This run uses the ASAP7 PDK with modified .lib files. The gates' delay, capacitance and power values were changed, so the results differ from those of the original ASAP7. The other PDK files (.lef, .gds, wire RC) are unchanged.

`src/rtl/entity_line_renderer.sv`:
```
// entity_line_renderer: scans the entity list for one screen row and paints every overlapping entity into the line buffer
module entity_line_renderer #(
  parameter int ENT_SIZE   = 48,
  parameter int LINE_WIDTH = 480
) (
  input  logic        clk,
  input  logic        reset_n,
  input  logic        line_start,
  input  logic [8:0]  line_y,
  input  logic [7:0]  entities_number,
  output logic [7:0]  address_read_ent,
  input  logic [20:0] data_read_ent,
  output logic [8:0]  lb_address,
  output logic [2:0]  lb_data,
  output logic        lb_wren,
  output logic        busy,
  output logic        line_done
);
  localparam logic [8:0] ENT9 = 9'(ENT_SIZE);
  localparam logic [5:0] LAST = 6'(ENT_SIZE - 1);
  localparam logic [9:0] LW10 = 10'(LINE_WIDTH);

  typedef enum logic [2:0] {IDLE, READ, WAIT, CHECK, FILL, DONE} state_t;

  state_t      state_q, state_d;
  logic [8:0]  ly_q, ly_d;
  logic [7:0]  num_q, num_d;
  logic [7:0]  idx_q, idx_d;
  logic [5:0]  cnt_q, cnt_d;
  logic [8:0]  x_q, x_d;
  logic [2:0]  typ_q, typ_d;
  logic [7:0]  addr_q, addr_d;
  logic [8:0]  col_q, col_d;
  logic [2:0]  dat_q, dat_d;
  logic        wren_q, wren_d;
  logic        busy_q, busy_d;
  logic        done_q, done_d;
  logic [8:0]  dy;
  logic        hit, adv, last;

  // Next-state logic; outputs are derived from the next state so they line up with the registered state
  always_comb begin
    state_d = state_q;
    ly_d    = ly_q;
    num_d   = num_q;
    idx_d   = idx_q;
    cnt_d   = cnt_q;
    x_d     = x_q;
    typ_d   = typ_q;
    dy      = ly_q - data_read_ent[17:9];
    hit     = dy < ENT9;
    last    = ({1'b0, idx_q} + 9'd1) == {1'b0, num_q};
    adv     = (state_q == CHECK && !hit) || (state_q == FILL && cnt_q == LAST);
    case (state_q)
      IDLE: if (line_start) begin
        ly_d    = line_y;
        num_d   = entities_number;
        idx_d   = '0;
        state_d = (entities_number == 8'd0) ? DONE : READ;
      end
      READ:  state_d = WAIT;
      WAIT:  state_d = CHECK;
      CHECK: if (hit) begin
        x_d     = data_read_ent[8:0];
        typ_d   = data_read_ent[20:18];
        cnt_d   = '0;
        state_d = FILL;
      end
      FILL:  cnt_d = cnt_q + 6'd1;
      DONE:  state_d = IDLE;
      default: state_d = IDLE;
    endcase
    if (adv) begin
      state_d = last ? DONE : READ;
      idx_d   = last ? idx_q : idx_q + 8'd1;
    end
    col_d  = (state_d == FILL) ? x_d + {3'b000, cnt_d} : '0;
    addr_d = idx_d;
    dat_d  = (state_d == FILL) ? typ_d : '0;
    wren_d = (state_d == FILL) && ({1'b0, col_d} < LW10);
    busy_d = state_d != IDLE;
    done_d = state_d == DONE;
  end

  // State and registered outputs; reset aborts any render immediately
  always_ff @(posedge clk or negedge reset_n) begin
    if (!reset_n) begin
      state_q <= IDLE;
      ly_q    <= '0;
      num_q   <= '0;
      idx_q   <= '0;
      cnt_q   <= '0;
      x_q     <= '0;
      typ_q   <= '0;
      addr_q  <= '0;
      col_q   <= '0;
      dat_q   <= '0;
      wren_q  <= 1'b0;
      busy_q  <= 1'b0;
      done_q  <= 1'b0;
    end else begin
      state_q <= state_d;
      ly_q    <= ly_d;
      num_q   <= num_d;
      idx_q   <= idx_d;
      cnt_q   <= cnt_d;
      x_q     <= x_d;
      typ_q   <= typ_d;
      addr_q  <= addr_d;
      col_q   <= col_d;
      dat_q   <= dat_d;
      wren_q  <= wren_d;
      busy_q  <= busy_d;
      done_q  <= done_d;
    end
  end

  assign address_read_ent = addr_q;
  assign lb_address       = col_q;
  assign lb_data          = dat_q;
  assign lb_wren          = wren_q;
  assign busy             = busy_q;
  assign line_done        = done_q;
endmodule

```
`config.mk`:
```
export PLATFORM = asap7
export DESIGN_NAME = entity_line_renderer
export DESIGN_NICKNAME = d
export VERILOG_FILES = /design/src/rtl/entity_line_renderer.sv
export SDC_FILE = /design/constraint.sdc
export NUM_CORES = 1
export LEC_CHECK = 0
export ABC_CLOCK_PERIOD_IN_PS = 370
export BC_NLDM_LIB_FILES = /design/modified/asap7sc7p5t_AO_RVT_FF_nldm_211120.lib /design/modified/asap7sc7p5t_INVBUF_RVT_FF_nldm_220122.lib /design/modified/asap7sc7p5t_OA_RVT_FF_nldm_211120.lib /design/modified/asap7sc7p5t_SIMPLE_RVT_FF_nldm_211120.lib /design/modified/asap7sc7p5t_SEQ_RVT_FF_nldm_220123.lib
export CORE_MARGIN = 0.75
export CORE_UTILIZATION = 40
export CORNER = BC
export CTS_CLUSTER_DIAMETER = 5
export DETAILED_ROUTE_END_ITERATION = 8
export DONT_BUFFER_PORTS = 1
export GPL_TIMING_DRIVEN = 0
export PLACE_DENSITY = 0.55
export SLEW_MARGIN = 20
export SYNTH_ARGS = -nofsm -noshare
export SYNTH_HDL_FRONTEND = slang
export SYNTH_SLANG_ARGS = --single-unit
```
`constraint.sdc`:
```
# times in ps, capacitances in fF
create_clock -name clk -period 370 [get_ports clk]
set_input_delay 92.5 -clock clk [delete_from_list [all_inputs] [get_ports clk]]
set_output_delay 92.5 -clock clk [all_outputs]
set_load 0.5 [all_outputs]
```
`asap7_excerpts/config.mk`:
```
# Excerpt of asap7/config.mk
# A value set with ?= is a default, which the design's own settings replace.
export DONT_USE_CELLS          = *x1p*_ASAP7* *xp*_ASAP7*
export DONT_USE_CELLS          += SDF* ICG*
export PLACE_DENSITY ?= 0.60
export MIN_ROUTING_LAYER       ?= M2
export MIN_CLK_ROUTING_LAYER   ?= M4
export MAX_ROUTING_LAYER       ?= M7
```
`asap7_excerpts/tech.lef`:
```
# Excerpt of asap7/lef/asap7_tech_1x_201209.lef
LAYER M1
  TYPE ROUTING ;
  DIRECTION VERTICAL ;
  PITCH 0.036 ;
  WIDTH 0.018 ;
END M1
LAYER M2
  TYPE ROUTING ;
  DIRECTION HORIZONTAL ;
  WIDTH 0.018 ;
  PITCH 0.045 0.036 ;
END M2
LAYER M3
  TYPE ROUTING ;
  DIRECTION VERTICAL ;
  PITCH 0.036 ;
  WIDTH 0.018 ;
END M3
LAYER M4
  TYPE ROUTING ;
  DIRECTION HORIZONTAL ;
  PITCH 0.048 ;
  WIDTH 0.024 ;
END M4
LAYER M5
  TYPE ROUTING ;
  DIRECTION VERTICAL ;
  PITCH 0.048 ;
  WIDTH 0.024 ;
END M5
LAYER M6
  TYPE ROUTING ;
  DIRECTION HORIZONTAL ;
  PITCH 0.064 ;
  WIDTH 0.032 ;
END M6
LAYER M7
  TYPE ROUTING ;
  DIRECTION VERTICAL ;
  PITCH 0.064 ;
  WIDTH 0.032 ;
  TYPE ROUTING ;
  DIRECTION VERTICAL ;
END M7
# Excerpt of asap7/lef/asap7sc7p5t_28_R_1x_220121a.lef
SITE asap7sc7p5t
  CLASS CORE ;
  SIZE 0.054 BY 0.270 ;
END asap7sc7p5t
```
`asap7_excerpts/setRC.tcl`:
```
# Excerpt of asap7/setRC.tcl
# kohm/um and fF/um, for estimates until the routed wires are extracted.
set_layer_rc -layer M2 -resistance 4.62311E-02 -capacitance 1.84542E-01
set_layer_rc -layer M3 -resistance 3.63251E-02 -capacitance 1.53955E-01
set_layer_rc -layer M4 -resistance 2.03083E-02 -capacitance 1.89434E-01
set_layer_rc -layer M5 -resistance 1.93005E-02 -capacitance 1.71593E-01
set_layer_rc -layer M6 -resistance 1.18619E-02 -capacitance 1.76146E-01
set_layer_rc -layer M7 -resistance 1.25311E-02 -capacitance 1.47030E-01
set_wire_rc -signal -resistance 3.23151E-02 -capacitance 1.73323E-01
set_wire_rc -clock -resistance 5.13971E-02 -capacitance 1.44549E-01
```
`asap7_excerpts/modified/cells.lib`:
```
/* modified .lib: these are not the original PDK's values */
/* Excerpt of the modified library that the flow read. Cells: for some kinds of gate, the type with
   the most total area after synthesis of the first run. It also covers part of the worst setup path
   after synthesis of the first run. Delay tables are given for some arcs of that path, cut to the
   rows and columns near its slews and loads. Of an arc's conditions, only those that set its delay
   on the path are kept. Further tables are examples, with their first few index points only. Units
   and nominal conditions, the same in each file, are given once. Other cells, attributes and tables
   are omitted. */
/* /design/modified/asap7sc7p5t_AO_RVT_FF_nldm_211120.lib (modified) */
library (asap7sc7p5t_AO_RVT_FF_nldm_211120) {
  delay_model : table_lookup;
  capacitive_load_unit (1,ff);
  leakage_power_unit : "1pW";
  time_unit : "1ps";
  voltage_unit : "1V";
  nom_voltage : 0.77;
  lu_table_template (delay_template_7x7_x1) {
    variable_1 : input_net_transition;
    variable_2 : total_output_net_capacitance;
  }
  power_lut_template (power_template_7x7_x1) {
    variable_1 : input_transition_time;
    variable_2 : total_output_net_capacitance;
  }
  cell (AO21x1_ASAP7_75t_R) {
    area : 0.08748;
    leakage_power () {
      value : 85.2957;
    }
    pin (Y) {
      direction : output;
      function : "(A1 * A2) + (B)";
      max_capacitance : 46.08;
      internal_power () {
        related_pin : "B";
        when : "(!A1 * !A2)";
        rise_power (power_template_7x7_x1) {
          index_1 ("5, 10, 20");
          index_2 ("0.72, 1.44, 2.88");
          values ( \
            "0.200546, 0.209981, 0.218163", \
            "0.190917, 0.19868, 0.207149", \
            "0.185279, 0.192316, 0.20126" \
          );
        }
      }
    }
    pin (A1) {
      direction : input;
      capacitance : 0.601408;
      rise_capacitance : 0.601408;
      fall_capacitance : 0.593249;
    }
    pin (A2) {
      direction : input;
      capacitance : 0.615148;
      rise_capacitance : 0.615148;
      fall_capacitance : 0.614981;
    }
    pin (B) {
      direction : input;
      capacitance : 0.615429;
      rise_capacitance : 0.608013;
      fall_capacitance : 0.615429;
    }
  }
  cell (AO22x1_ASAP7_75t_R) {
    area : 0.13122;
    pin (Y) {
      direction : output;
      function : "(A1 * A2) + (B1 * B2)";
      max_capacitance : 46.08;
      timing () {
        related_pin : "A2";
        timing_sense : positive_unate;
        timing_type : combinational;
        when : "(A1 * !B1 * B2)";
        cell_rise (delay_template_7x7_x1) {
          index_1 ("5, 10");
          index_2 ("1.44, 2.88");
          values ( \
            "10.927, 13.4995", \
            "11.7615, 14.3274" \
          );
        }
      }
    }
    pin (A1) {
      direction : input;
      capacitance : 0.402667;
      rise_capacitance : 0.402667;
      fall_capacitance : 0.40244;
    }
    pin (A2) {
      direction : input;
      capacitance : 0.43756;
      rise_capacitance : 0.432188;
      fall_capacitance : 0.43756;
    }
    pin (B1) {
      direction : input;
      capacitance : 0.426301;
      rise_capacitance : 0.426301;
      fall_capacitance : 0.421265;
    }
    pin (B2) {
      direction : input;
      capacitance : 0.452145;
      rise_capacitance : 0.452145;
      fall_capacitance : 0.451585;
    }
  }
}
/* /design/modified/asap7sc7p5t_INVBUF_RVT_FF_nldm_220122.lib (modified) */
library (asap7sc7p5t_INVBUF_RVT_FF_nldm_211120) {
  lu_table_template (delay_template_7x7_x1) {
    variable_1 : input_net_transition;
    variable_2 : total_output_net_capacitance;
  }
  cell (BUFx2_ASAP7_75t_R) {
    area : 0.0729;
    leakage_power () {
      value : 88.7182;
    }
    pin (Y) {
      direction : output;
      function : "A";
      max_capacitance : 92.16;
      timing () {
        related_pin : "A";
        timing_sense : positive_unate;
        timing_type : combinational;
        cell_fall (delay_template_7x7_x1) {
          index_1 ("5, 10, 20");
          index_2 ("5.76, 11.52");
          values ( \
            "10.8758, 14.7633", \
            "11.7775, 15.6639", \
            "13.5342, 17.397" \
          );
        }
      }
    }
    pin (A) {
      direction : input;
      capacitance : 0.675139;
      rise_capacitance : 0.675139;
      fall_capacitance : 0.674746;
    }
  }
  cell (INVx1_ASAP7_75t_R) {
    area : 0.04374;
    leakage_power () {
      value : 38.4871;
    }
    pin (Y) {
      direction : output;
      function : "!A";
      max_capacitance : 46.08;
      timing () {
        related_pin : "A";
        timing_sense : negative_unate;
        timing_type : combinational;
        cell_rise (delay_template_7x7_x1) {
          index_1 ("5, 10, 20");
          index_2 ("0.72, 1.44");
          values ( \
            "2.67699, 3.69488", \
            "3.4388, 4.56165", \
            "4.5169, 6.00839" \
          );
        }
      }
    }
    pin (A) {
      direction : input;
      capacitance : 0.55381;
      rise_capacitance : 0.553779;
      fall_capacitance : 0.55381;
    }
  }
}
/* /design/modified/asap7sc7p5t_OA_RVT_FF_nldm_211120.lib (modified) */
library (asap7sc7p5t_OA_RVT_FF_nldm_211120) {
  lu_table_template (delay_template_7x7_x1) {
    variable_1 : input_net_transition;
    variable_2 : total_output_net_capacitance;
  }
  power_lut_template (power_template_7x7_x1) {
    variable_1 : input_transition_time;
    variable_2 : total_output_net_capacitance;
  }
  cell (OA21x2_ASAP7_75t_R) {
    area : 0.10206;
    leakage_power () {
      value : 104.186;
    }
    pin (Y) {
      direction : output;
      function : "(A1 * B) + (A2 * B)";
      max_capacitance : 92.16;
      internal_power () {
        related_pin : "B";
        when : "(!A1 * A2)";
        rise_power (power_template_7x7_x1) {
          index_1 ("5, 10, 20");
          index_2 ("1.44, 2.88");
          values ( \
            "0.245421, 0.256779", \
            "0.238752, 0.249356", \
            "0.233376, 0.240964" \
          );
        }
      }
    }
    pin (A1) {
      direction : input;
      capacitance : 0.537971;
      rise_capacitance : 0.530804;
      fall_capacitance : 0.537971;
    }
    pin (A2) {
      direction : input;
      capacitance : 0.564186;
      rise_capacitance : 0.564186;
      fall_capacitance : 0.564126;
    }
    pin (B) {
      direction : input;
      capacitance : 0.553599;
      rise_capacitance : 0.553599;
      fall_capacitance : 0.547449;
    }
  }
  cell (OA31x2_ASAP7_75t_R) {
    area : 0.2187;
    pin (Y) {
      direction : output;
      function : "(A1 * B1) + (A2 * B1) + (A3 * B1)";
      max_capacitance : 92.16;
      timing () {
        related_pin : "B1";
        timing_sense : positive_unate;
        timing_type : combinational;
        when : "(A1 * !A2 * !A3)";
        cell_rise (delay_template_7x7_x1) {
          index_1 ("10, 20, 40");
          index_2 ("1.44, 2.88, 5.76");
          values ( \
            "14.6447, 16.4818, 19.5623", \
            "15.9324, 17.7692, 20.836", \
            "18.1443, 20.0129, 23.1141" \
          );
        }
      }
    }
    pin (A1) {
      direction : input;
      capacitance : 0.849867;
      rise_capacitance : 0.834096;
      fall_capacitance : 0.849867;
    }
    pin (A2) {
      direction : input;
      capacitance : 0.853614;
      rise_capacitance : 0.839771;
      fall_capacitance : 0.853614;
    }
    pin (A3) {
      direction : input;
      capacitance : 1.00806;
      rise_capacitance : 1.00806;
      fall_capacitance : 1.00668;
    }
    pin (B1) {
      direction : input;
      capacitance : 0.483863;
      rise_capacitance : 0.483863;
      fall_capacitance : 0.477317;
    }
  }
}
/* /design/modified/asap7sc7p5t_SIMPLE_RVT_FF_nldm_211120.lib (modified) */
library (asap7sc7p5t_SIMPLE_RVT_FF_nldm_250407) {
  lu_table_template (delay_template_7x7) {
    variable_1 : input_net_transition;
    variable_2 : total_output_net_capacitance;
  }
  cell (AND2x2_ASAP7_75t_R) {
    area : 0.08748;
    cell_leakage_power : 71.2838;
    leakage_power () {
      value : 71.2838;
    }
    pin (Y) {
      direction : output;
      function : "(A * B)";
      max_capacitance : 92.16;
      timing () {
        related_pin : "A";
        timing_sense : positive_unate;
        timing_type : combinational;
        cell_fall (delay_template_7x7) {
          index_1 ("10, 20");
          index_2 ("1.44, 2.88, 5.76");
          values ( \
            "11.7078, 13.3097, 16.036", \
            "14.0691, 15.6719, 18.4011" \
          );
        }
      }
    }
    pin (A) {
      direction : input;
      capacitance : 0.492008;
      rise_capacitance : 0.492008;
      fall_capacitance : 0.482185;
    }
    pin (B) {
      direction : input;
      capacitance : 0.502;
      rise_capacitance : 0.501241;
      fall_capacitance : 0.502;
    }
  }
  cell (FAx1_ASAP7_75t_R) {
    area : 0.20412;
    cell_leakage_power : 120.707;
    leakage_power () {
      value : 120.707;
    }
    pin (CON) {
      direction : output;
      function : "(!A * !B) + (!A * !CI) + (!B * !CI)";
      max_capacitance : 46.08;
      timing () {
        related_pin : "CI";
        timing_sense : negative_unate;
        timing_type : combinational;
        when : "(!A * B)";
        cell_rise (delay_template_7x7) {
          index_1 ("5, 10, 20");
          index_2 ("1.44, 2.88, 5.76");
          values ( \
            "15.7949, 22.6847, 36.2757", \
            "17.1148, 24.0541, 37.6885", \
            "19.9032, 26.8497, 40.5339" \
          );
        }
      }
    }
    pin (SN) {
      direction : output;
      function : "(A * B * !CI) + (A * !B * CI) + (!A * B * CI) + (!A * !B * !CI)";
      max_capacitance : 46.08;
    }
    pin (A) {
      direction : input;
      capacitance : 1.83895;
      rise_capacitance : 1.83895;
      fall_capacitance : 1.83726;
    }
    pin (B) {
      direction : input;
      capacitance : 2.01778;
      rise_capacitance : 2.01484;
      fall_capacitance : 2.01778;
    }
    pin (CI) {
      direction : input;
      capacitance : 1.48616;
      rise_capacitance : 1.48414;
      fall_capacitance : 1.48616;
    }
  }
  cell (NAND2x1_ASAP7_75t_R) {
    area : 0.08748;
    cell_leakage_power : 43.8137;
    leakage_power () {
      value : 43.8137;
    }
    pin (Y) {
      direction : output;
      function : "(!A) + (!B)";
      max_capacitance : 46.08;
      timing () {
        related_pin : "A";
        timing_sense : negative_unate;
        timing_type : combinational;
        cell_rise (delay_template_7x7) {
          index_1 ("5, 10, 20");
          index_2 ("0.72, 1.44");
          values ( \
            "7.36719, 9.26934", \
            "8.92428, 10.8378", \
            "11.6796, 13.9564" \
          );
        }
      }
    }
    pin (A) {
      direction : input;
      capacitance : 0.971082;
      rise_capacitance : 0.971082;
      fall_capacitance : 0.940779;
    }
    pin (B) {
      direction : input;
      capacitance : 0.972495;
      rise_capacitance : 0.971046;
      fall_capacitance : 0.972495;
    }
  }
  cell (NOR2x1_ASAP7_75t_R) {
    area : 0.08748;
    cell_leakage_power : 39.9094;
    leakage_power () {
      value : 39.9094;
    }
    pin (Y) {
      direction : output;
      function : "(!A * !B)";
      max_capacitance : 46.08;
      timing () {
        related_pin : "B";
        timing_sense : negative_unate;
        timing_type : combinational;
        cell_fall (delay_template_7x7) {
          index_1 ("5, 10, 20");
          index_2 ("0.72, 1.44");
          values ( \
            "4.03521, 5.31159", \
            "4.96562, 6.35062", \
            "6.1672, 7.99855" \
          );
        }
      }
    }
    pin (A) {
      direction : input;
      capacitance : 0.980496;
      rise_capacitance : 0.947475;
      fall_capacitance : 0.980496;
    }
    pin (B) {
      direction : input;
      capacitance : 0.993771;
      rise_capacitance : 0.993771;
      fall_capacitance : 0.992007;
    }
  }
  cell (OR3x1_ASAP7_75t_R) {
    area : 0.08748;
    cell_leakage_power : 52.4208;
    leakage_power () {
      value : 52.4208;
    }
    pin (Y) {
      direction : output;
      function : "(A) + (B) + (C)";
      max_capacitance : 46.08;
    }
    pin (A) {
      direction : input;
      capacitance : 0.614473;
      rise_capacitance : 0.614473;
      fall_capacitance : 0.613319;
    }
    pin (B) {
      direction : input;
      capacitance : 0.576396;
      rise_capacitance : 0.565372;
      fall_capacitance : 0.576396;
    }
    pin (C) {
      direction : input;
      capacitance : 0.607492;
      rise_capacitance : 0.595173;
      fall_capacitance : 0.607492;
    }
  }
  cell (OR4x1_ASAP7_75t_R) {
    area : 0.10206;
    pin (Y) {
      direction : output;
      function : "(A) + (B) + (C) + (D)";
      max_capacitance : 46.08;
      timing () {
        related_pin : "B";
        timing_sense : positive_unate;
        timing_type : combinational;
        cell_fall (delay_template_7x7) {
          index_1 ("20, 40");
          index_2 ("0.72, 1.44");
          values ( \
            "20.3879, 22.5678", \
            "23.3138, 25.5786" \
          );
        }
      }
    }
    pin (A) {
      direction : input;
      capacitance : 0.617514;
      rise_capacitance : 0.617514;
      fall_capacitance : 0.616057;
    }
    pin (B) {
      direction : input;
      capacitance : 0.576826;
      rise_capacitance : 0.566015;
      fall_capacitance : 0.576826;
    }
    pin (C) {
      direction : input;
      capacitance : 0.575594;
      rise_capacitance : 0.563686;
      fall_capacitance : 0.575594;
    }
    pin (D) {
      direction : input;
      capacitance : 0.592616;
      rise_capacitance : 0.57967;
      fall_capacitance : 0.592616;
    }
  }
  cell (TIEHIx1_ASAP7_75t_R) {
    area : 0.04374;
    cell_leakage_power : 0.795658;
    leakage_power () {
      value : 0.795658;
    }
    pin (H) {
      direction : output;
      function : "1";
    }
  }
  cell (XNOR2x2_ASAP7_75t_R) {
    area : 0.16038;
    cell_leakage_power : 160.54;
    leakage_power () {
      value : 160.54;
    }
    pin (Y) {
      direction : output;
      function : "(A * B) + (!A * !B)";
      max_capacitance : 92.16;
      timing () {
        related_pin : "B";
        timing_sense : non_unate;
        timing_type : combinational;
        cell_rise (delay_template_7x7) {
          index_1 ("5, 10, 20");
          index_2 ("1.44, 2.88, 5.76");
          values ( \
            "14.3991, 16.013, 18.897", \
            "15.4411, 17.05, 19.9375", \
            "17.3114, 18.9194, 21.8091" \
          );
        }
      }
    }
    pin (A) {
      direction : input;
      capacitance : 1.21211;
      rise_capacitance : 1.20493;
      fall_capacitance : 1.21211;
    }
    pin (B) {
      direction : input;
      capacitance : 1.13606;
      rise_capacitance : 1.13606;
      fall_capacitance : 1.0284;
    }
  }
}
/* /design/modified/asap7sc7p5t_SEQ_RVT_FF_nldm_220123.lib (modified) */
library (asap7sc7p5t_SEQ_RVT_FF_nldm_220123) {
  lu_table_template (delay_template_7x7) {
    variable_1 : input_net_transition;
    variable_2 : total_output_net_capacitance;
  }
  power_lut_template (passive_power_template_7x1) {
    variable_1 : input_transition_time;
  }
  cell (DFFASRHQNx1_ASAP7_75t_R) {
    area : 0.37908;
    leakage_power () {
      value : 162.07;
    }
    pin (QN) {
      direction : output;
      function : "IQN";
      max_capacitance : 46.08;
      timing () {
        related_pin : "CLK";
        timing_sense : non_unate;
        timing_type : rising_edge;
        cell_rise (delay_template_7x7) {
          index_1 ("5, 10");
          index_2 ("0.72, 1.44, 2.88");
          values ( \
            "23.6441, 25.9045, 29.6355", \
            "24.6138, 26.8806, 30.6134" \
          );
        }
      }
    }
    pin (CLK) {
      direction : input;
      capacitance : 0.518247;
      rise_capacitance : 0.518247;
      fall_capacitance : 0.518047;
      internal_power () {
        when : "(!D * !RESETN * !SETN * !QN)";
        rise_power (passive_power_template_7x1) {
          index_1 ("5, 10");
          values ( \
            "0.324465, 0.31977" \
          );
        }
      }
    }
    pin (D) {
      direction : input;
      capacitance : 0.642132;
      rise_capacitance : 0.642132;
      fall_capacitance : 0.639126;
    }
    pin (RESETN) {
      direction : input;
      capacitance : 0.826996;
      rise_capacitance : 0.826996;
      fall_capacitance : 0.824312;
    }
    pin (SETN) {
      direction : input;
      capacitance : 1.19939;
      rise_capacitance : 1.19697;
      fall_capacitance : 1.19939;
    }
    ff (IQN,IQNN) {
      clear : "!SETN";
      clocked_on : "CLK";
      next_state : "!D";
      preset : "!RESETN";
    }
  }
}
```
(results with the modified .lib)
The excerpt's cells in the synthesized netlist of the first run
{"cell": "DFFASRHQNx1", "count": 61, "total_area_um2": 23.124}
{"cell": "AO21x1", "count": 36, "total_area_um2": 3.149}
{"cell": "OA21x2", "count": 28, "total_area_um2": 2.858}
{"cell": "NOR2x1", "count": 32, "total_area_um2": 2.799}
{"cell": "INVx1", "count": 52, "total_area_um2": 2.274}
{"cell": "XNOR2x2", "count": 14, "total_area_um2": 2.245}
{"cell": "NAND2x1", "count": 23, "total_area_um2": 2.012}
{"cell": "OR3x1", "count": 19, "total_area_um2": 1.662}
{"cell": "AND2x2", "count": 17, "total_area_um2": 1.487}
{"cell": "OA31x2", "count": 4, "total_area_um2": 0.875}
{"cell": "BUFx2", "count": 11, "total_area_um2": 0.802}
{"cell": "AO22x1", "count": 4, "total_area_um2": 0.525}
{"cell": "OR4x1", "count": 4, "total_area_um2": 0.408}
{"cell": "FAx1", "count": 1, "total_area_um2": 0.204}
{"cell": "TIEHIx1", "count": 1, "total_area_um2": 0.044}
{"cell": "types not in the excerpt (28)", "count": 98, "total_area_um2": 12.408}
{"cell": "all cells", "count": 405, "total_area_um2": 56.877}

Cell delays on the worst setup path before layout of the first run
No wires, ideal clock.
{"block": "synth_path_start", "path_type": "input to register", "port_arrival_ps": 92.5}
{"cell": "AO22x1", "pins": "A2->Y", "edges": "rise->rise", "in_slew_ps": 0.0, "load_fF": 2.20, "cell_delay_ps": 11.4, "out_arrival_ps": 103.9}
{"cell": "AOI211x1", "pins": "A2->Y", "edges": "rise->fall", "in_slew_ps": 10.3, "load_fF": 4.93, "cell_delay_ps": 17.9, "out_arrival_ps": 121.8}
{"cell": "OR4x1", "pins": "B->Y", "edges": "fall->fall", "in_slew_ps": 31.4, "load_fF": 0.63, "cell_delay_ps": 21.8, "out_arrival_ps": 143.6}
{"cell": "AO222x2", "pins": "C1->Y", "edges": "fall->fall", "in_slew_ps": 7.5, "load_fF": 0.59, "cell_delay_ps": 15.9, "out_arrival_ps": 159.5}
{"cell": "OR4x1", "pins": "D->Y", "edges": "fall->fall", "in_slew_ps": 5.3, "load_fF": 0.81, "cell_delay_ps": 19.7, "out_arrival_ps": 179.2}
{"cell": "BUFx3", "pins": "A->Y", "edges": "fall->fall", "in_slew_ps": 7.9, "load_fF": 5.36, "cell_delay_ps": 9.6, "out_arrival_ps": 188.7}
{"cell": "OR2x2", "pins": "B->Y", "edges": "fall->fall", "in_slew_ps": 6.8, "load_fF": 1.56, "cell_delay_ps": 12.9, "out_arrival_ps": 201.6}
{"cell": "BUFx6f", "pins": "A->Y", "edges": "fall->fall", "in_slew_ps": 6.5, "load_fF": 8.16, "cell_delay_ps": 8.4, "out_arrival_ps": 210.0}
{"cell": "BUFx2", "pins": "A->Y", "edges": "fall->fall", "in_slew_ps": 5.8, "load_fF": 7.60, "cell_delay_ps": 12.3, "out_arrival_ps": 222.2}
{"cell": "AND2x2", "pins": "A->Y", "edges": "fall->fall", "in_slew_ps": 12.2, "load_fF": 2.10, "cell_delay_ps": 13.0, "out_arrival_ps": 235.2}
{"cell": "FAx1", "pins": "CI->CON", "edges": "fall->rise", "in_slew_ps": 6.3, "load_fF": 1.69, "cell_delay_ps": 17.3, "out_arrival_ps": 252.5}
{"cell": "OA31x2", "pins": "B1->Y", "edges": "rise->rise", "in_slew_ps": 31.6, "load_fF": 1.12, "cell_delay_ps": 16.8, "out_arrival_ps": 269.3}
{"cell": "AO221x1", "pins": "C->Y", "edges": "rise->rise", "in_slew_ps": 6.0, "load_fF": 2.71, "cell_delay_ps": 11.6, "out_arrival_ps": 280.9}
{"cell": "AO31x2", "pins": "A2->Y", "edges": "rise->rise", "in_slew_ps": 12.4, "load_fF": 2.15, "cell_delay_ps": 10.9, "out_arrival_ps": 291.8}
{"cell": "NOR2x1", "pins": "B->Y", "edges": "rise->fall", "in_slew_ps": 7.0, "load_fF": 1.03, "cell_delay_ps": 5.0, "out_arrival_ps": 296.7}
{"cell": "XNOR2x2", "pins": "B->Y", "edges": "fall->rise", "in_slew_ps": 6.9, "load_fF": 1.83, "cell_delay_ps": 15.2, "out_arrival_ps": 312.0}
{"cell": "OA31x2", "pins": "A1->Y", "edges": "rise->rise", "in_slew_ps": 7.1, "load_fF": 0.64, "cell_delay_ps": 13.2, "out_arrival_ps": 325.2}
{"block": "synth_path_end", "t_arrival_ps": 325.2, "required_ps": 360.7, "slack_ps": 35.5}

(results with the modified .lib)
==> impl_metrics.csv, run 1 <==
group,metric,value,unit
global_route,grt_max_degree,62,
cts,cts_hold_buf,0,
placed_design,portBuffers,0,
worst_setup_path,rr_worst_depth,17,
cts,cts_resized,0,
cts,path_clk_slew,9,ps
timing,setup_viol,0,
timing,fin_crit_sh,88.8,%
worst_setup_path,critPathCaptureType,"flop",
global_route,grt_pass1_vias,3581,
finish,drive_gt1_share,27.3,%
worst_setup_path,worst-endpoint-arrival,344,ps
timing,finClkSkew,1.72,ps
timing,hold_viol,0,
routing,wire_per_inst,1.83,um
synth,synthTopCellsByCount,"61 x DFFASRHQNx1, 52 x INVx1, 36 x AO21x1",
timing,fin_setup_tns,0,ps
cts,cts_root_buffer,"BUFx4",
cts,postCtsSetupBuffers,0,
floorplan,die_h,13.4,um
worst_setup_path,crit_end,"lb_wren",
routing,ant_nets,0,
cts,insertion_delay,26,ps
synth,ys_types,43,
global_route,grt.total_usage,7.36,%
worst_setup_path,crit_fanout,10,
cts,ctsLongestPathBuffers,2,
worst_setup_path,r2r_slack,72,ps
finish,antenna_cells,0,
synth,synth_top_area_cell,"DFFASRHQNx1",
hold_path,hold_path.class,"reg -> reg",
power_and_ir_drop,power.density,6600,nW/um^2
synth,syn-cell-area,56.9,um^2
placed_design,place.detailed.hpwl,788,um
cts,htreeDepth,3,
synth,syn_avg_cell_area,0.140,um^2
worst_setup_path,start_kind,"input port",
cts,cts_tree,"built",
synth,netlist_instances,405,
floorplan,io_pins,64,
routing,first_pass_iters,2,
timing,worst_pin_slew,44.4,ps
floorplan,die_w,13.4,um
cts,cts_buffers,9,
routing,vias,3727,
floorplan,core,138,um^2
job,drv_cap,0,
worst_setup_path,timing.rr.start,"ly_q[5]",
timing,grt_setup_unrepaired,"false",
synth,synthArstFlopShare,100,%
timing,post-route-min-period,328,ps
floorplan,dieArea,180,um^2
global_route,grt_pass1_wl,1660,um
worst_setup_path,cp-startpoint,"data_read_ent[10]",
timing,slew_headroom,86.1,%
routing,drtIter0Drc,92,
worst_setup_path,crit_type,"in -> reg",
synth,yosysWarnings,1,
synth,synth_top_area_share,40.7,%
finish,final_nets,518,
routing,wl,1030,um
synth,synth_flop_cell,"DFFASRHQNx1",
timing,maxSlewViolCount,0,
power_and_ir_drop,p_leak,33.0,nW
synth,yosys-top-cells-area,"DFFASRHQNx1 41%, AO21x1 5.5%, OA21x2 5.0%, NOR2x1 4.9%, INVx1 4.0%",
synth,synth-seq-area-share,40.7,%
timing,whs,28.8,ps
worst_setup_path,cp.required,386,ps
placed_design,gp_congestion,0.532,
floorplan,core.rowCount,43,
finish,fin_util,46.0,%
run_status,outcome,"finished, final reports clean",
timing,max_freq,3040,MHz
finish,syn2layout_area_growth,11.6,%
routing,drcViolationCount,0,
cts,clock_sinks,61,
power_and_ir_drop,ir_drop,1720,uV
worst_setup_path,rr_endpoint,"lb_wren",
floorplan,start_util,41.2,%
global_route,grt_overflow_total,0,
routing,via_per_inst,6.58,
synth,yosysMostFrequentCell,"DFFASRHQNx1",
synth,ys_ff_latch,61,
-- area by class of cell --
cell class	instances	area, um^2
buffer	14	1.18
multi-input combinational	273	30.0
clock inverter	5	0.379
tap	86	2.51
sequential	61	23.1
inverter	56	2.52
tie	61	2.67
clock buffer	10	1.06
fill	761	74.5
-- placed cells by master, fill, tap and decap left out, types with 2 or more instances in the layout --
cell type,netlist,final
BUFx4,0,9
AO221x1,3,3
INVx1,52,53
OA211x2,7,7
OR5x1,2,2
NAND2x1,23,23
OAI22x1,4,4
AND4x1,3,3
XNOR2x1,3,3
AND2x2,17,17
TIEHIx1,1,61
AND5x1,2,2
OA31x2,4,4
DFFASRHQNx1,61,61
AND3x1,14,14
NAND3x1,5,5
AO22x1,4,4
OAI21x1,3,3
XNOR2x2,14,14
NOR3x1,2,2
BUFx2,11,11
OA21x2,28,28
AO211x2,2,2
NOR2x1,32,32
OR2x2,13,13
AO21x1,36,36
OR3x1,19,19
XOR2x2,8,8
AOI21x1,7,7
AOI211x1,5,5
BUFx6f,2,3
INVx4,0,2
INVx2,3,4
OR4x1,4,4
-- worst min-delay path by stage --
stage	from	end	slack, ps	depth (start not counted)
finish	num_q[7]	num_q[7]	29	2
global route	num_q[7]	num_q[7]	30	2
CTS	num_q[7]	num_q[7]	29	2
detailed placement	num_q[7]	num_q[7]	29	2
global placement	num_q[7]	num_q[7]	29	2
floorplan	num_q[7]	num_q[7]	28	2
-- kinds of logic after synthesis --
| family | Yosys count | synth area share (%) |
|---|---|---|
| DFF | 61 | 40.7 |
| xor gates and xnor gates | 25 | 7.13 |
| adders and majority gates | 1 | 0.359 |
| and+or+nand+nor | 137 | 22.5 |
| AOI/OAI and AO/OA | 110 | 22.8 |
| other | 1 | 0.0769 |
| buffers and inverters | 70 | 6.51 |
-- through the flow --
| step | setup WS [ps] | instances | cell area, um^2 | total power, mW |
|---|---|---|---|---|
| after floorplan | 35.5 | 465 | 59.5 | 0.245 |
| after global placement | 17.2 | 551 | 62.0 | 0.247 |
| after detailed placement | 15.8 | 551 | 62.0 | 0.248 |
| after CTS | 41.5 | 566 | 63.5 | 0.423 |
| after global routing | 33.5 | 566 | 63.5 | 0.434 |
| final | 41.6 | 566 | 63.5 | 0.418 |
-- state kept, by name, indices dropped and copies added (netlist names) --
register          count
lb_wren               1
state_q               3
ly_q                  9
busy                  1
x_q                   9
typ_q                 3
lb_data               3
lb_address            9
line_done             1
cnt_q                 6
num_q                 8
address_read_ent      8
-- where the power goes --
group | switching (mW) | internal [mW]
clock | 0.0955 | 0.0787
combinational | 0.0239 | 0.0273
sequential | 0.00187 | 0.191
-- metal layers --
metal  vias to the layer above  wire length [um]  GRT usage [%]
M2                        2060               416           16.7
M3                         165               470           13.5
M7                           -                 0              0
M5                           0                66           3.85
M4                          59                79           2.43
M1                        1443                 -              -
M6                           0                 0              0
-- critical path, cell delays in order --
cell and delay, ps:
AO22x1 12, AOI211x1 19, OR4x1 24, AO222x2 16
OR4x1 21, BUFx3 10, OR2x2 14, BUFx6f 8
BUFx2 13, AND2x2 14, FAx1 19, OA31x2 17
AO221x1 12, AO31x2 11, NOR2x1 5, XNOR2x2 15
OA31x2 13
No activity file was read; power rests on OpenSTA's default activity.
==> inputs of run 2 (changes only) <==
--- a/config.mk
+++ b/config.mk
@@ -15,6 +15,7 @@
 export DONT_BUFFER_PORTS = 1
 export GPL_TIMING_DRIVEN = 0
 export PLACE_DENSITY = 0.55
+export REMOVE_ABC_BUFFERS = 1
 export SLEW_MARGIN = 20
 export SYNTH_ARGS = -nofsm -noshare
 export SYNTH_HDL_FRONTEND = slang
(results with the modified .lib)
==> impl_metrics.csv, run 2 (synthesized netlist as in run 1, its figures left out) <==
group,metric,value,unit
cts,clock_sinks,61,
worst_setup_path,cp_num_cells,14,
timing,max_freq,2970,MHz
placed_design,gp_congestion,0.547,
cts,ctsLongestPathBuffers,2,
worst_setup_path,crit_type,"in -> reg",
timing,fin_crit_sh,91.0,%
worst_setup_path,worst-path-buf-inv,0,
timing,whs,28.7,ps
finish,drive_gt1_share,25.3,%
timing,fin_setup_tns,0,ps
power_and_ir_drop,power.density,6990,nW/um^2
routing,vias,3690,
power_and_ir_drop,p_leak,31.6,nW
power_and_ir_drop,p_total,0.436,mW
placed_design,portBuffers,0,
worst_setup_path,slowest_delay,35,ps
global_route,grt_max_degree,62,
cts,postCtsSetupBuffers,0,
cts,cts_resized,0,
timing,post-route-min-period,337,ps
worst_setup_path,crit_fanout,19,
timing,maxSlewViolCount,0,
routing,wl,1030,um
routing,ant_nets,0,
routing,drcViolationCount,0,
routing,first_pass_iters,3,
timing,worst_pin_slew,141,ps
placed_design,place_area,60.8,um^2
finish,antenna_cells,0,
cts,cts_buffers,9,
floorplan,core.rowCount,43,
worst_setup_path,critPathTopFamily,"simple AND/OR/NAND/NOR gates",
finish,layoutNonFillerInstCount,553,
placed_design,place.detailed.hpwl,755,um
timing,setup_viol,0,
placed_design,post-place-cells,537,
timing,hold_viol,0,
cts,cts_tree,"built",
floorplan,io_pins,64,
finish,final_area,62.4,um^2
floorplan,dieArea,180,um^2
cts,cts_hold_buf,0,
finish,final_cell_mix,"61 x DFFASRHQNx1, 61 x TIEHIx1, 53 x INVx1",
worst_setup_path,rr_endpoint,"lb_wren",
cts,path_clk_slew,9,ps
cts,insertion_delay,26,ps
floorplan,core,138,um^2
timing,slew_headroom,56.1,%
finish,syn2layout_area_growth,9.79,%
global_route,grt_pass1_wl,1710,um
worst_setup_path,timing.rr.start,"ly_q[5]",
timing,setup_slack,33.2,ps
run_status,outcome,"finished, final reports clean",
routing,wire_per_inst,1.87,um
cts,htreeDepth,3,
worst_setup_path,cp-startpoint,"data_read_ent[10]",
global_route,grt.total_usage,7.50,%
finish,fin_util,45.3,%
routing,via_per_inst,6.67,
power_and_ir_drop,ir_drop,1980,uV
finish,final_nets,504,
cts,cts_root_buffer,"BUFx4",
worst_setup_path,slowest_stage,"OR2x2",
routing,drtIter0Drc,43,
worst_setup_path,critPathCaptureType,"flop",
worst_setup_path,worst-endpoint-arrival,353,ps
floorplan,start_util,41.2,%
job,drv_cap,0,
timing,finClkSkew,1.96,ps
floorplan,die_w,13.4,um
global_route,grt_pass1_vias,3592,
timing,grt_setup_unrepaired,"false",
worst_setup_path,cp.required,386,ps
worst_setup_path,start_kind,"input port",
hold_path,hold_path.class,"reg -> reg",
worst_setup_path,crit_end,"lb_wren",
global_route,grt_overflow_total,0,
floorplan,die_h,13.4,um
worst_setup_path,crit_chain,"AO22x1 -> AOI211x1 -> OR4x1 -> AO222x2 -> OR4x1 -> OR2x2 -> AND2x2 -> FAx1 -> OA31x2 -> AO221x1 -> AO31x2 -> NOR2x1 -> XNOR2x2 -> OA31x2",
placed_design,dp_slack,7.42,ps
worst_setup_path,rr_worst_depth,14,
worst_setup_path,r2r_slack,62,ps
run 2: cell count changes in the layout (fill, tap and decap cells not counted), sizes merged:
cell and delta:
INV -1, BUF -12
run 2: where the power goes:
part           leakage [nW]  internal (mW)  total, mW  switching [mW]
combinational          24.1         0.0265     0.0503          0.0237
sequential             6.19          0.191      0.193         0.00192
clock                  1.29         0.0956      0.193          0.0975
total                  31.6          0.313      0.436           0.123
run 2: how the worst min path moves through the flow:
stage / start / end / slack (ps) / cells past startpoint
global route: num_q[7] / num_q[7] / 30 / 2
detailed placement: num_q[7] / num_q[7] / 29 / 2
finish: num_q[7] / num_q[7] / 29 / 2
CTS: num_q[7] / num_q[7] / 29 / 2
global placement: num_q[7] / num_q[7] / 29 / 2
floorplan: num_q[7] / num_q[7] / 28 / 2
run 2: layout make-up:
cell class	instances	area [um^2]
fillers	755	75.5
clock buffers	12	1.36
inverters	56	2.52
well taps	86	2.51
clock inverters	4	0.262
flip-flops and latches	61	23.1
multi-input cells	273	30.0
tie cells	61	2.67
run 2: routing by layer:
layer / part of all wire (%) / routed length [um] / vias up / track usage, %
M7: 0 / 0 / - / 0
M1: - / - / 1416 / -
M5: 4.6 / 48 / 0 / 3.32
M6: 0 / 0 / 0 / 0
M3: 45 / 468 / 168 / 13.8
M4: 8.5 / 88 / 47 / 2.76
M2: 41 / 427 / 2059 / 17.2
run 2: worst reg2reg max path: cells and delay by family, from the launching register on:
kind	cells	stage delay, ps
adder cells (fa/ha/maj)	1	19
AND/OR/NAND/NOR	4	98
AO/OA/AOI/OAI	7	106
flip-flops	1	36
XOR/XNOR	2	39
==> inputs of run 3 (changes only) <==
--- a/config.mk
+++ b/config.mk
@@ -5,12 +5,13 @@
 export SDC_FILE = /design/constraint.sdc
 export NUM_CORES = 1
 export LEC_CHECK = 0
-export ABC_CLOCK_PERIOD_IN_PS = 370
+export ABC_CLOCK_PERIOD_IN_PS = 325
 export BC_NLDM_LIB_FILES = /design/modified/asap7sc7p5t_AO_RVT_FF_nldm_211120.lib /design/modified/asap7sc7p5t_INVBUF_RVT_FF_nldm_220122.lib /design/modified/asap7sc7p5t_OA_RVT_FF_nldm_211120.lib /design/modified/asap7sc7p5t_SIMPLE_RVT_FF_nldm_211120.lib /design/modified/asap7sc7p5t_SEQ_RVT_FF_nldm_220123.lib
 export CORE_MARGIN = 0.75
 export CORE_UTILIZATION = 40
 export CORNER = BC
 export CTS_CLUSTER_DIAMETER = 5
+export CTS_CLUSTER_SIZE = 25
 export DETAILED_ROUTE_END_ITERATION = 8
 export DONT_BUFFER_PORTS = 1
 export GPL_TIMING_DRIVEN = 0
==> constraint.sdc (replaced) <==
# times in ps, capacitances in fF
create_clock -name clk -period 325 [get_ports clk]
set_input_delay 81.25 -clock clk [delete_from_list [all_inputs] [get_ports clk]]
set_output_delay 81.25 -clock clk [all_outputs]
set_load 0.5 [all_outputs]
(results with the modified .lib)
==> impl_metrics.csv, run 3 (synthesized netlist as in run 1, its figures left out) <==
group,metric,value,unit
run_status,outcome,"finished, final reports clean",
timing,max_freq,3180,MHz
routing,first_pass_iters,2,
power_and_ir_drop,power.density,7950,nW/um^2
floorplan,die_h,13.4,um
placed_design,portBuffers,0,
cts,postCtsSetupBuffers,0,
hold_path,hold_path.class,"reg -> reg",
worst_setup_path,rr_endpoint,"lb_wren",
job,drv_cap,0,
timing,fin_crit_sh,96.7,%
finish,drive_gt1_share,25.5,%
global_route,grt_pass1_wl,1710,um
floorplan,dieArea,180,um^2
global_route,grt_max_degree,62,
routing,via_per_inst,6.70,
worst_setup_path,crit_fanout,19,
worst_setup_path,slowest_delay,37,ps
cts,cts_hold_buf,0,
cts,clock_sinks,61,
timing,worst_pin_slew,141,ps
timing,maxSlewViolCount,0,
worst_setup_path,critPathCaptureType,"flop",
worst_setup_path,r2r_slack,28,ps
worst_setup_path,crit_chain,"AO22x1 -> AOI211x1 -> OR4x1 -> AO222x2 -> OR4x1 -> OR2x6 -> AND2x2 -> FAx1 -> OA31x2 -> AO221x1 -> AO31x2 -> NOR2x1 -> XNOR2x2 -> OA31x2",
finish,fillers,753,
global_route,grt.total_usage,7.50,%
hold_path,min_delay_path_depth,2,
floorplan,start_util,41.2,%
finish,final_cell_mix,"61 x DFFASRHQNx1, 61 x TIEHIx1, 53 x INVx1",
hold_path,hold_start,"num_q[7]",
timing,finClkSkew,1.90,ps
cts,cts_buffers,9,
floorplan,die_w,13.4,um
placed_design,gp_congestion,0.547,
routing,drtIter0Drc,46,
finish,final_area,62.6,um^2
cts,ctsLongestPathBuffers,2,
worst_setup_path,rr_worst_depth,14,
routing,wire_per_inst,1.86,um
power_and_ir_drop,p_total,0.497,mW
power_and_ir_drop,ir_drop,2250,uV
cts,cts_root_buffer,"BUFx4",
worst_setup_path,timing.rr.start,"ly_q[5]",
timing,grt_setup_unrepaired,"false",
timing,setup_viol,0,
floorplan,core,138,um^2
timing,hold_viol,0,
timing,slew_headroom,56.0,%
power_and_ir_drop,p_leak,31.8,nW
global_route,grt_pass1_vias,3592,
worst_setup_path,critPathTopFamily,"simple AND/OR/NAND/NOR gates",
worst_setup_path,slowest_stage,"OR4x1",
finish,antenna_cells,0,
hold_path,hold-path-endpoint,"num_q[7]",
cts,htreeDepth,3,
worst_setup_path,crit_type,"in -> reg",
routing,vias,3707,
worst_setup_path,worst-endpoint-arrival,330,ps
timing,post-route-min-period,314,ps
finish,syn2layout_area_growth,10.0,%
routing,drcViolationCount,0,
worst_setup_path,worst-path-buf-inv,0,
worst_setup_path,start_kind,"input port",
timing,fin_setup_tns,0,ps
placed_design,place_area,60.8,um^2
cts,insertion_delay,26,ps
worst_setup_path,cp.required,341,ps
floorplan,io_pins,64,
routing,ant_nets,0,
cts,cts_tree,"built",
finish,fin_util,45.4,%
routing,wl,1030,um
cts,path_clk_slew,9,ps
floorplan,core.rowCount,43,
finish,final_nets,504,
global_route,grt_overflow_total,0,
placed_design,place.detailed.hpwl,755,um
## run 3: cell type report
class                      count  area (um^2)  share of cell area [%]
tap                           86         2.51                    4.01
tie                           61         2.67                    4.26
clock inverter                 4        0.262                   0.419
sequential                    61         23.1                    36.9
multi-input combinational    273         30.2                    48.2
clock buffer                  12         1.36                    2.17
inverter                      56         2.52                    4.03
## run 3: timing repair
item                       4_1_cts  5_1_grt
cloned                           0        0
gates resized for setup          1        2
setup endpoints to repair        1        3
## run 3: per-stage QoR
step                      setup slack, ps  std cells  hold slack (ps)
after floorplan                    -0.267        451             27.6
after global placement              -24.0        537             28.8
after detailed placement            -26.3        537             29.1
after CTS                            4.21        553             29.1
after global routing                 1.35        553             30.4
final                                10.6        553             28.7
## run 3: worst register-to-register path, stage by stage, from the launching register on
cell,delay (ps)
DFFASRHQNx1,36
XOR2x2,24
OA211x2,23
AO211x2,10
AO222x2,17
OR4x1,37
OR2x6,28
AND2x2,16
FAx1,19
OA31x2,18
AO221x1,12
AO31x2,12
NOR2x1,6
XNOR2x2,15
OA31x2,14
## run 3: how the worst max path moves through the flow
stage	to	slack (ps)	start	depth (start not counted)
floorplan	lb_wren	-0.3	data_read_ent[10]	14
global placement	lb_wren	-24	data_read_ent[10]	14
detailed placement	lb_wren	-26	data_read_ent[10]	14
CTS	lb_wren	4	data_read_ent[10]	14
global route	lb_wren	1	data_read_ent[10]	14
finish	lb_wren	11	data_read_ent[10]	14
## run 3: layer usage
layer  wire, um  global-route usage (%)
M2          423                    17.2
M3          467                    13.8
M4           92                    2.76
M5           48                    3.32
M6            0                       0
M7            0                       0
## run 3: report_power, final
part	internal, mW	switching [mW]
sequential	0.218	0.00219
combinational	0.0302	0.0271
clock	0.109	0.111
total	0.357	0.141
